[src/rtl/mant_product_normalizer.sv]
// BF16 product normalizer: 2-stage valid/ready pipeline turning a carry-save mantissa
// product plus operand exponents/signs into a packed BF16 result. Optional macro: ROUND_NEAREST_EN.
module mant_product_normalizer #(
   parameter int EXP_BIAS = 127
) (
   input  logic        clk,
   input  logic        rst_n,
   input  logic        in_valid,
   output logic        in_ready,
   input  logic [16:0] mults,
   input  logic [16:0] multc,
   input  logic [7:0]  exp_a,
   input  logic [7:0]  exp_b,
   input  logic        sign_a,
   input  logic        sign_b,
   output logic        out_valid,
   input  logic        out_ready,
   output logic [15:0] result,
   output logic [2:0]  flags
);

   logic              ready_en;
   logic              s1_valid;
   logic              s2_valid;
   logic              in_fire;
   logic              s1_adv;

   logic [16:0]       p_sum;
   logic signed [9:0] e_sum;

   logic [16:0]       s1_p;
   logic signed [9:0] s1_e;
   logic              s1_sign;
   logic              s1_zero;
   logic              s1_special;

   logic [6:0]        mant;
   logic [7:0]        mant_r;
   logic signed [9:0] e_norm;
   logic signed [9:0] e_fin;
   logic [15:0]       nxt_result;
   logic [2:0]        nxt_flags;

   logic [15:0]       s2_result;
   logic [2:0]        s2_flags;

   // in_ready stays low for the first cycle after reset releases
   assign s1_adv   = s1_valid & (~s2_valid | out_ready);
   assign in_ready = ready_en & (~s1_valid | ~s2_valid | out_ready);
   assign in_fire  = in_valid & in_ready;

   assign p_sum = mults + {multc[15:0], 1'b0};
   assign e_sum = {2'b00, exp_a} + {2'b00, exp_b} - 10'(EXP_BIAS);

   always_ff @(posedge clk) begin
      if (!rst_n) begin
         ready_en <= 1'b0;
         s1_valid <= 1'b0;
         s2_valid <= 1'b0;
      end else begin
         ready_en <= 1'b1;
         if (in_fire)
            s1_valid <= 1'b1;
         else if (s1_adv)
            s1_valid <= 1'b0;
         if (s1_adv)
            s2_valid <= 1'b1;
         else if (out_ready)
            s2_valid <= 1'b0;
      end
   end

   always_ff @(posedge clk) begin
      if (in_fire) begin
         s1_p       <= p_sum;
         s1_e       <= e_sum;
         s1_sign    <= sign_a ^ sign_b;
         s1_zero    <= (exp_a == 8'h00) | (exp_b == 8'h00);
         s1_special <= (exp_a == 8'hFF) | (exp_b == 8'hFF);
      end
      if (s1_adv) begin
         s2_result <= nxt_result;
         s2_flags  <= nxt_flags;
      end
   end

`ifdef ROUND_NEAREST_EN
   logic guard;
   logic sticky;

   always_comb begin
      guard  = s1_p[15] ? s1_p[7] : s1_p[6];
      sticky = s1_p[15] ? |s1_p[6:0] : |s1_p[5:0];
      mant_r = {1'b0, mant} + {7'b0, guard & (sticky | mant[0])};
   end
`else
   always_comb begin
      mant_r = {1'b0, mant};
   end
`endif

   always_comb begin
      if (s1_p[15]) begin
         mant   = s1_p[14:8];
         e_norm = s1_e + 10'sd1;
      end else begin
         mant   = s1_p[13:7];
         e_norm = s1_e;
      end
   end

   // rounding carry-out leaves mant_r[6:0] at zero and bumps the exponent
   always_comb begin
      e_fin      = e_norm + $signed({9'b0, mant_r[7]});
      nxt_result = {s1_sign, e_fin[7:0], mant_r[6:0]};
      nxt_flags  = 3'b000;
      if (s1_special) begin
         nxt_result = 16'h7FC0;
         nxt_flags  = 3'b100;
      end else if (s1_zero) begin
         nxt_result = {s1_sign, 15'h0000};
      end else if (e_fin >= 10'sd255) begin
         nxt_result = {s1_sign, 8'hFF, 7'h00};
         nxt_flags  = 3'b010;
      end else if (e_fin <= 10'sd0) begin
         nxt_result = {s1_sign, 15'h0000};
         nxt_flags  = 3'b001;
      end
   end

   assign out_valid = s2_valid;
   assign result    = s2_valid ? s2_result : '0;
   assign flags     = s2_valid ? s2_flags  : '0;

endmodule

[config.mk]
export PLATFORM = asap7
export DESIGN_NAME = mant_product_normalizer
export DESIGN_NICKNAME = d
export VERILOG_FILES = /design/src/rtl/mant_product_normalizer.sv
export SDC_FILE = /design/constraint.sdc
export NUM_CORES = 1
export LEC_CHECK = 0
export BUFFER_PORTS_ARGS = -buffer_cell BUFx2_ASAP7_75t_R
export CORE_ASPECT_RATIO = 0.8
export CORE_MARGIN = 1.5
export CORE_UTILIZATION = 45
export CORNER = TC
export CTS_CLUSTER_SIZE = 28
export DETAILED_ROUTE_END_ITERATION = 10
export GPL_ROUTABILITY_DRIVEN = 0
export GPL_TIMING_DRIVEN = 0
export PLACE_DENSITY = 0.69
export REMOVE_ABC_BUFFERS = 1
export SLEW_MARGIN = 20
export SYNTH_ARGS = -nofsm -noshare
export SYNTH_HDL_FRONTEND = slang
export SYNTH_SLANG_ARGS = --single-unit
export TNS_END_PERCENT = 20
[constraint.sdc]
# times in ps, capacitances in fF
create_clock -name clk -period 460 [get_ports clk]
set_input_delay 46 -clock clk [delete_from_list [all_inputs] [get_ports clk]]
set_output_delay 46 -clock clk [all_outputs]
set_load 2 [all_outputs]
==> results.toml, run 1 <==
[synth]
ys_async_sr_fraction_pct = 0
synth_top_flop_cell = "DFFHQNx1"
avgSynthCellArea_um2 = 0.133
yosysTopAreaCell = "DFFHQNx1"
synth_commonest_cells = "DFFHQNx1 (44), AO21x1 (31), NOR2x1 (29), AND2x2 (26)"
syn-cell-area_um2 = 46.6
ys_warn_count = 1
netlist.area_leader.share_pct = 27.5
ys_types = 37
synth_top_cells_by_area = "DFFHQNx1 (28%), XOR2x2 (6.2%), AO21x1 (5.8%)"
synth-seq-area-share_pct = 27.5
syn_inst = 352
yosysMostFrequentCell = "DFFHQNx1"
ys_ff_latch = 44

[detailed_routing]
drc = 0
wirelength_m2_um = 392
drtIter0Drc = 51
wl_m4_um = 89
wl_m3_um = 331
wl_per_cell_um = 1.73
routed_wl_um = 839
vias = 3308
detail-route-antenna-nets = 0
routed.top_layer = "M5"
drt_pre_antenna_iters = 3
vias_per_cell = 6.81

[pwr]
leakage_nw = 42.8
irDropWorstVdd_mv = 1.83
power_density_nw_per_um2 = 7090

[sta]
max-slew-margin-rel_pct = 61.5
skew_ps = 3.50
worstMarginPinSlew_ps = 123
final_hold_viol_count = 0
fin_crit_ps = 403
finalSetupViolCount = 0
finalCritPeriodShare_pct = 87.5
fmaxAchievable_mhz = 2480
rsz0062_at_grt = "no"
final-max-slew-violation-count = 0
tns_ps = 0

[grt]
grt.total_usage_pct = 5.87
gr-total-overflow = 0
grt_pass1_wl_um = 1410
grt_pass1_vias = 3114
grt_max_degree = 23

[outcome]
status = "complete, no violations"

[critical_path]
endpoint_kind = "register"
arrival_ps = 447
critPathKind = "reg2reg"
cp_max_fo = 22
regToRegSetupSlack_ps = 57
cp.required_ps = 504
reg2reg_to = "s2_result[5]$_SDFFCE_PP0P_"
r2r_cells = 6
start_kind = "register"
r2r-start = "out_valid$_SDFFE_PN0P_"

[cells_and_area]
stdcell_count = 486
layout-drive-gt1-share_pct = 47.6
fillCellCount = 535
layout.area.seq_um2 = 12.8
multiInputGateArea_um2 = 31.9
area.growth.synth_to_final_pct = 15.4
layout.nets = 478
diodes = 0

[clock_network]
cts_tree = "built"
clk_path_buf_depth = 2
clk_latency_ps = 57
root_buffer = "BUFx4"
clock-sinks = 44
clk_pin_slew_ps = 25
postCtsSetupBuffers = 0
cts_buffers = 5
h-tree-depth = 2

[floorplan]
start_util_pct = 46.2
die_height_um = 12.1
io_pins = 77
chipWidth_um = 14.4
rows = 33
core_um2 = 101
dieArea_um2 = 174

[min_path]
min_from = "rst_n"
holdCritPathClass = "in2reg"
hold_path_depth = 2
holdPathEnd = "ready_en$_DFF_P_"

[run]
maxCapViolCount = 0

[placement]
placed_cells = 477
dp_hpwl_um = 711
io_buffers = 72
[area by class of cell]
type                            count  share of cell area, %
Tap cell                           66                   3.58
Clock buffer                        7                   1.38
Multi-Input combinational cell    278                   59.2
Timing Repair Buffer               76                   10.7
Inverter                           14                   1.14
Sequential cell                    44                   23.9
Clock inverter                      1                  0.135
[registers in the layout, indices dropped and copies added (netlist names)]
register and flops:
s2_flags 3, s1_p 9, out_valid 1, s2_result 16, s1_e 10, s1_special 1, s1_sign 1, s1_valid 1
s1_zero 1, ready_en 1
[layer usage]
layer  up-vias  global-route usage (%)
M7           -                       0
M6           0                       0
M5           0                    1.66
M4          25                    3.12
M3         152                    9.81
M2        1753                    14.3
M1        1378                       -
[where the power goes]
part	internal, mW	switching [mW]	total (mW)
logic	0.0793	0.0590	0.138
registers	0.150	0.0288	0.178
clock network	0.0285	0.0362	0.0647
[worst max-delay path by stage]
stage	from	slack [ps]	end
2_1_floorplan	out_valid$_SDFFE_PN0P_	11	s1_p[12]$_DFFE_PP_
3_3_place_gp	out_valid$_SDFFE_PN0P_	-28	s1_p[12]$_DFFE_PP_
3_5_place_dp	out_valid$_SDFFE_PN0P_	-4	s2_result[5]$_SDFFCE_PP0P_
4_1_cts	out_valid$_SDFFE_PN0P_	54	s2_result[5]$_SDFFCE_PP0P_
5_1_grt	out_valid$_SDFFE_PN0P_	40	s2_result[5]$_SDFFCE_PP0P_
6_report	out_valid$_SDFFE_PN0P_	57	s2_result[5]$_SDFFCE_PP0P_
[worst max-delay path, cell delays in order, from the launching register on]
cell and delay [ps]:
DFFHQNx2 115, NOR2x1 48, NOR2x2 43, NAND2x1 41
OR2x2 39, OR5x1 76, OAI22x1 25
[cell families after synthesis]
logic type      Yosys count  synth area share [%]
flops                    44                  27.5
fa+ha+maj                19                  5.81
compound gates           96                  24.6
simple gates            129                  26.2
xor+xnor                 34                  11.7
buf+inv                  30                  4.19
[timing repair]
action,CTS,global route
endpoints found under the hold margin,1,0
hold buffers,1,0
endpoints found under the setup margin,6,0
gates resized for setup,1,0
[cells in the final DEF, fill, tap and decap left out, types with 4 or more instances in the layout]
| cell | Yosys | routed |
|---|---|---|
| AND4x1 | 7 | 7 |
| OA211x2 | 4 | 4 |
| OAI22x1 | 6 | 6 |
| OAI21x1 | 9 | 9 |
| AO21x1 | 31 | 31 |
| AND2x2 | 26 | 26 |
| XNOR2x2 | 15 | 15 |
| AOI21x1 | 8 | 8 |
| OR2x2 | 10 | 10 |
| DFFHQNx1 | 44 | 43 |
| OR3x1 | 7 | 7 |
| AND5x1 | 4 | 4 |
| XOR2x2 | 18 | 18 |
| NAND2x1 | 18 | 18 |
| OR4x1 | 6 | 6 |
| AO32x1 | 4 | 4 |
| NOR3x1 | 5 | 5 |
| OR5x1 | 5 | 5 |
| BUFx2 | 12 | 73 |
| BUFx4 | 0 | 5 |
| OA21x2 | 17 | 17 |
| INVx1 | 14 | 14 |
| AND3x1 | 10 | 10 |
| NOR2x1 | 29 | 29 |
| MAJx2 | 16 | 16 |
[per-stage QoR]
| stage | total power, mW | instance area (um2) | utilization [%] | hold WS (ps) | worst slack [ps] |
|---|---|---|---|---|---|
| after floorplan | 0.294 | 45.3 | - | 35.4 | 11.0 |
| after global placement | 0.319 | 52.5 | 51.9 | 54.0 | -28.4 |
| after detailed placement | 0.322 | 52.9 | 52.4 | 53.6 | -4.06 |
| after CTS | 0.383 | 53.8 | 53.3 | 9.21 | 54.2 |
| after global routing | 0.395 | 53.8 | 53.3 | 8.35 | 39.8 |
| final | 0.381 | 53.8 | 53.3 | 9.91 | 57.5 |
No activity file was read; power rests on OpenSTA's default activity.
==> run 2, diff against run 1 <==
--- a/config.mk
+++ b/config.mk
@@ -5,6 +5,7 @@
 export SDC_FILE = /design/constraint.sdc
 export NUM_CORES = 1
 export LEC_CHECK = 0
+export ABC_AREA = 1
 export BUFFER_PORTS_ARGS = -buffer_cell BUFx2_ASAP7_75t_R
 export CORE_ASPECT_RATIO = 0.8
 export CORE_MARGIN = 1.5
@@ -14,7 +15,7 @@
 export DETAILED_ROUTE_END_ITERATION = 10
 export GPL_ROUTABILITY_DRIVEN = 0
 export GPL_TIMING_DRIVEN = 0
-export PLACE_DENSITY = 0.69
+export PLACE_DENSITY = 0.71
 export REMOVE_ABC_BUFFERS = 1
 export SLEW_MARGIN = 20
 export SYNTH_ARGS = -nofsm -noshare
==> run 2 against run 1 <==
Core utilization is 1.0 points higher. First-iteration DRC count stayed put. Die area is 1.7% higher. Clock skew is 0.30 ps higher. Non-clock buffer count is 3 lower. Hold slack worse by 1.1 ps. Final area is 2.9% higher. Critical path type unchanged.
==> results.toml, run 2 <==
[outcome]
status = "complete, no violations"

[synth]
synth-seq-area-share_pct = 26.9
synth_top_flop_cell = "DFFHQNx1"
synth_commonest_cells = "NOR2x1 (57), DFFHQNx1 (44), OAI21x1 (37), AO21x1 (36), INVx1 (33)"
ys_types = 33
synth_top_cells_by_area = "DFFHQNx1 (27%), NOR2x1 (10%), OAI21x1 (9.1%)"
syn-cell-area_um2 = 47.6
ys_warn_count = 1
ys_async_sr_fraction_pct = 0
avgSynthCellArea_um2 = 0.122
netlist.area_leader.share_pct = 26.9
yosysTopAreaCell = "DFFHQNx1"
yosysMostFrequentCell = "NOR2x1"
ys_ff_latch = 44
syn_inst = 392

[clock_network]
postCtsSetupBuffers = 0
clk_latency_ps = 57
root_buffer = "BUFx4"
h-tree-depth = 2
cts_tree = "built"
clk_path_buf_depth = 2
cts_buffers = 5
clock-sinks = 44
clk_pin_slew_ps = 25

[sta]
max-slew-margin-rel_pct = 26.3
worstMarginPinSlew_ps = 236
finalSetupViolCount = 0
final-max-slew-violation-count = 0
fmaxAchievable_mhz = 2250
finalCritPeriodShare_pct = 96.6
fin_ws_ps = 15.7
final_hold_viol_count = 0
fin_crit_ps = 444
skew_ps = 3.79
rsz0062_at_grt = "yes"

[cells_and_area]
stdcell_count = 531
layout.nets = 523
diodes = 0
final_cell_mix = "BUFx2 (73), NOR2x1 (57), DFFHQNx1 (43)"
area.growth.synth_to_final_pct = 16.2
fillCellCount = 535
top_register = "s2_result"
layout_commonest_cell = "BUFx2"
postLayoutCoreUtil_pct = 54.3
reg_top3 = "s2_result: 16 flops, s1_e: 10 flops, s1_p: 9 flops"
largest_register_ffs = 16
final_area_um2 = 55.4
layout-drive-gt1-share_pct = 38.9

[grt]
top_usage_layer = "M2"
m2_usage_pct = 14.5
grt_pass1_wl_um = 1370
grt_max_degree = 28
gr-total-overflow = 0
m4_usage_pct = 2.62
grt.total_usage_pct = 5.69
grt_pass1_vias = 3088
m3_usage_pct = 9.02

[floorplan]
dieArea_um2 = 177
chipWidth_um = 14.5
io_pins = 77
rows = 33
core_um2 = 102
die_height_um = 12.2
start_util_pct = 46.7

[critical_path]
start_kind = "register"
cp_max_fo = 27
crit_top_cell = "NOR2x1"
path_cells = "NOR2x1 > NOR2x1 > NAND2x1 > NOR2x1 > INVx2 > OAI21x1 > AO21x1"
slowest_stage = "DFFHQNx3"
arrival_ps = 497
critPathKind = "reg2reg"
cp.required_ps = 513
slowest_delay_ps = 112
endpoint_kind = "register"

[pwr]
finalPower_mw = 0.415
power_density_nw_per_um2 = 7500
leakage_nw = 44.6
irDropWorstVdd_mv = 1.77

[detailed_routing]
routed_wl_um = 792
vias_per_cell = 6.08
drtIter0Drc = 51
wl_m4_um = 81
drc = 0
wirelength_m2_um = 376
vias = 3227
detail-route-antenna-nets = 0
wl_per_cell_um = 1.49
drt_pre_antenna_iters = 2
wl_m3_um = 298

[placement]
placed_cells = 522
io_buffers = 72
dp_hpwl_um = 698
place_ws_ps = -45.8
placed_area_um2 = 54.2

[run]
maxCapViolCount = 0

[min_path]
holdCritPathClass = "in2reg"
==> run 2: cell count changes after synthesis, moves of 5 or more <==
cell | before | now
OR5x1 | 5 | 0
OAI21x1 | 9 | 37
XOR2x2 | 18 | 25
XNOR2x2 | 15 | 8
NOR2x1 | 29 | 57
AO21x1 | 31 | 36
BUFx2 | 12 | 7
MAJx2 | 16 | 0
INVx1 | 14 | 33
AND2x2 | 26 | 31
AOI21x1 | 8 | 17
NAND2x1 | 18 | 27
==> run 2: critical path: cells and delay by family (launching register included) <==
kind / cells / cell delay, ps
flip-flops: 1 / 112
buffers and inverters: 1 / 28
AO/OA/AOI/OAI: 2 / 35
AND/OR/NAND/NOR: 4 / 257
==> run 2: power breakdown <==
part | internal [mW] | leakage (nW) | switching (mW)
combinational | 0.0783 | 33.1 | 0.0792
sequential | 0.155 | 10.1 | 0.0254
clock | 0.0418 | 1.35 | 0.0353
==> run 2: per-stage QoR <==
step                setup TNS, ps  hold WS, ps
finish                          0         8.82
global route                -12.7         6.41
CTS                             0         7.58
detailed placement           -245         52.3
global placement             -226         51.7
floorplan                   -1.72         35.4
==> run 2: kinds of logic (layout without fill, tap and decap cells) <==
kind of cell	Yosys count	count (layout)	share of synthesized area (%)
buffers and inverters	44	117	4.65
adders and majority gates	3	3	1.29
AOI/OAI and AO/OA	115	115	26.0
and+or+nand+nor	152	152	29.6
DFF	44	44	26.9
xor gates and xnor gates	34	34	11.5
==> run 2: metal layers <==
layer	vias up	share of wire, %
M2	1628	47
M7	-	0
M4	27	10
M1	1424	-
M5	0	4.4
M3	148	38
M6	0	0
==> run 2: repair_timing <==
action | 4_1_cts | 5_1_grt
setup endpoints to repair | 13 | 4
endpoints found under the hold margin | 1 | 0
resized for setup | 1 | 1
hold buffers | 1 | 0
==> run 2: layout make-up <==
cell class | count | area, um2 | area share [%]
multi-input combinational | 304 | 32.6 | 58.9
sequential | 44 | 12.9 | 23.2
timing repair buffer | 73 | 5.32 | 9.61
tap | 66 | 1.92 | 3.48
inverter | 36 | 1.62 | 2.92
clock buffer | 8 | 1.04 | 1.87
==> run 2: path summary, 6_finish.rpt <==
| path | depth (start not counted) | startpoint | end | slack (ps) |
|---|---|---|---|---|
| setup / recovery | 7 | out_valid$_SDFFE_PN0P_ | s2_result[12]$_SDFFCE_PP1P_ | 16 |
| hold / removal | 2 | rst_n | ready_en$_DFF_P_ | 9 |
| setup reg to reg | 7 | out_valid$_SDFFE_PN0P_ | s2_result[12]$_SDFFCE_PP1P_ | 16 |
| hold reg to reg | 1 | s1_e[9]$_DFFE_PP_ | s1_e[9]$_DFFE_PP_ | 51 |
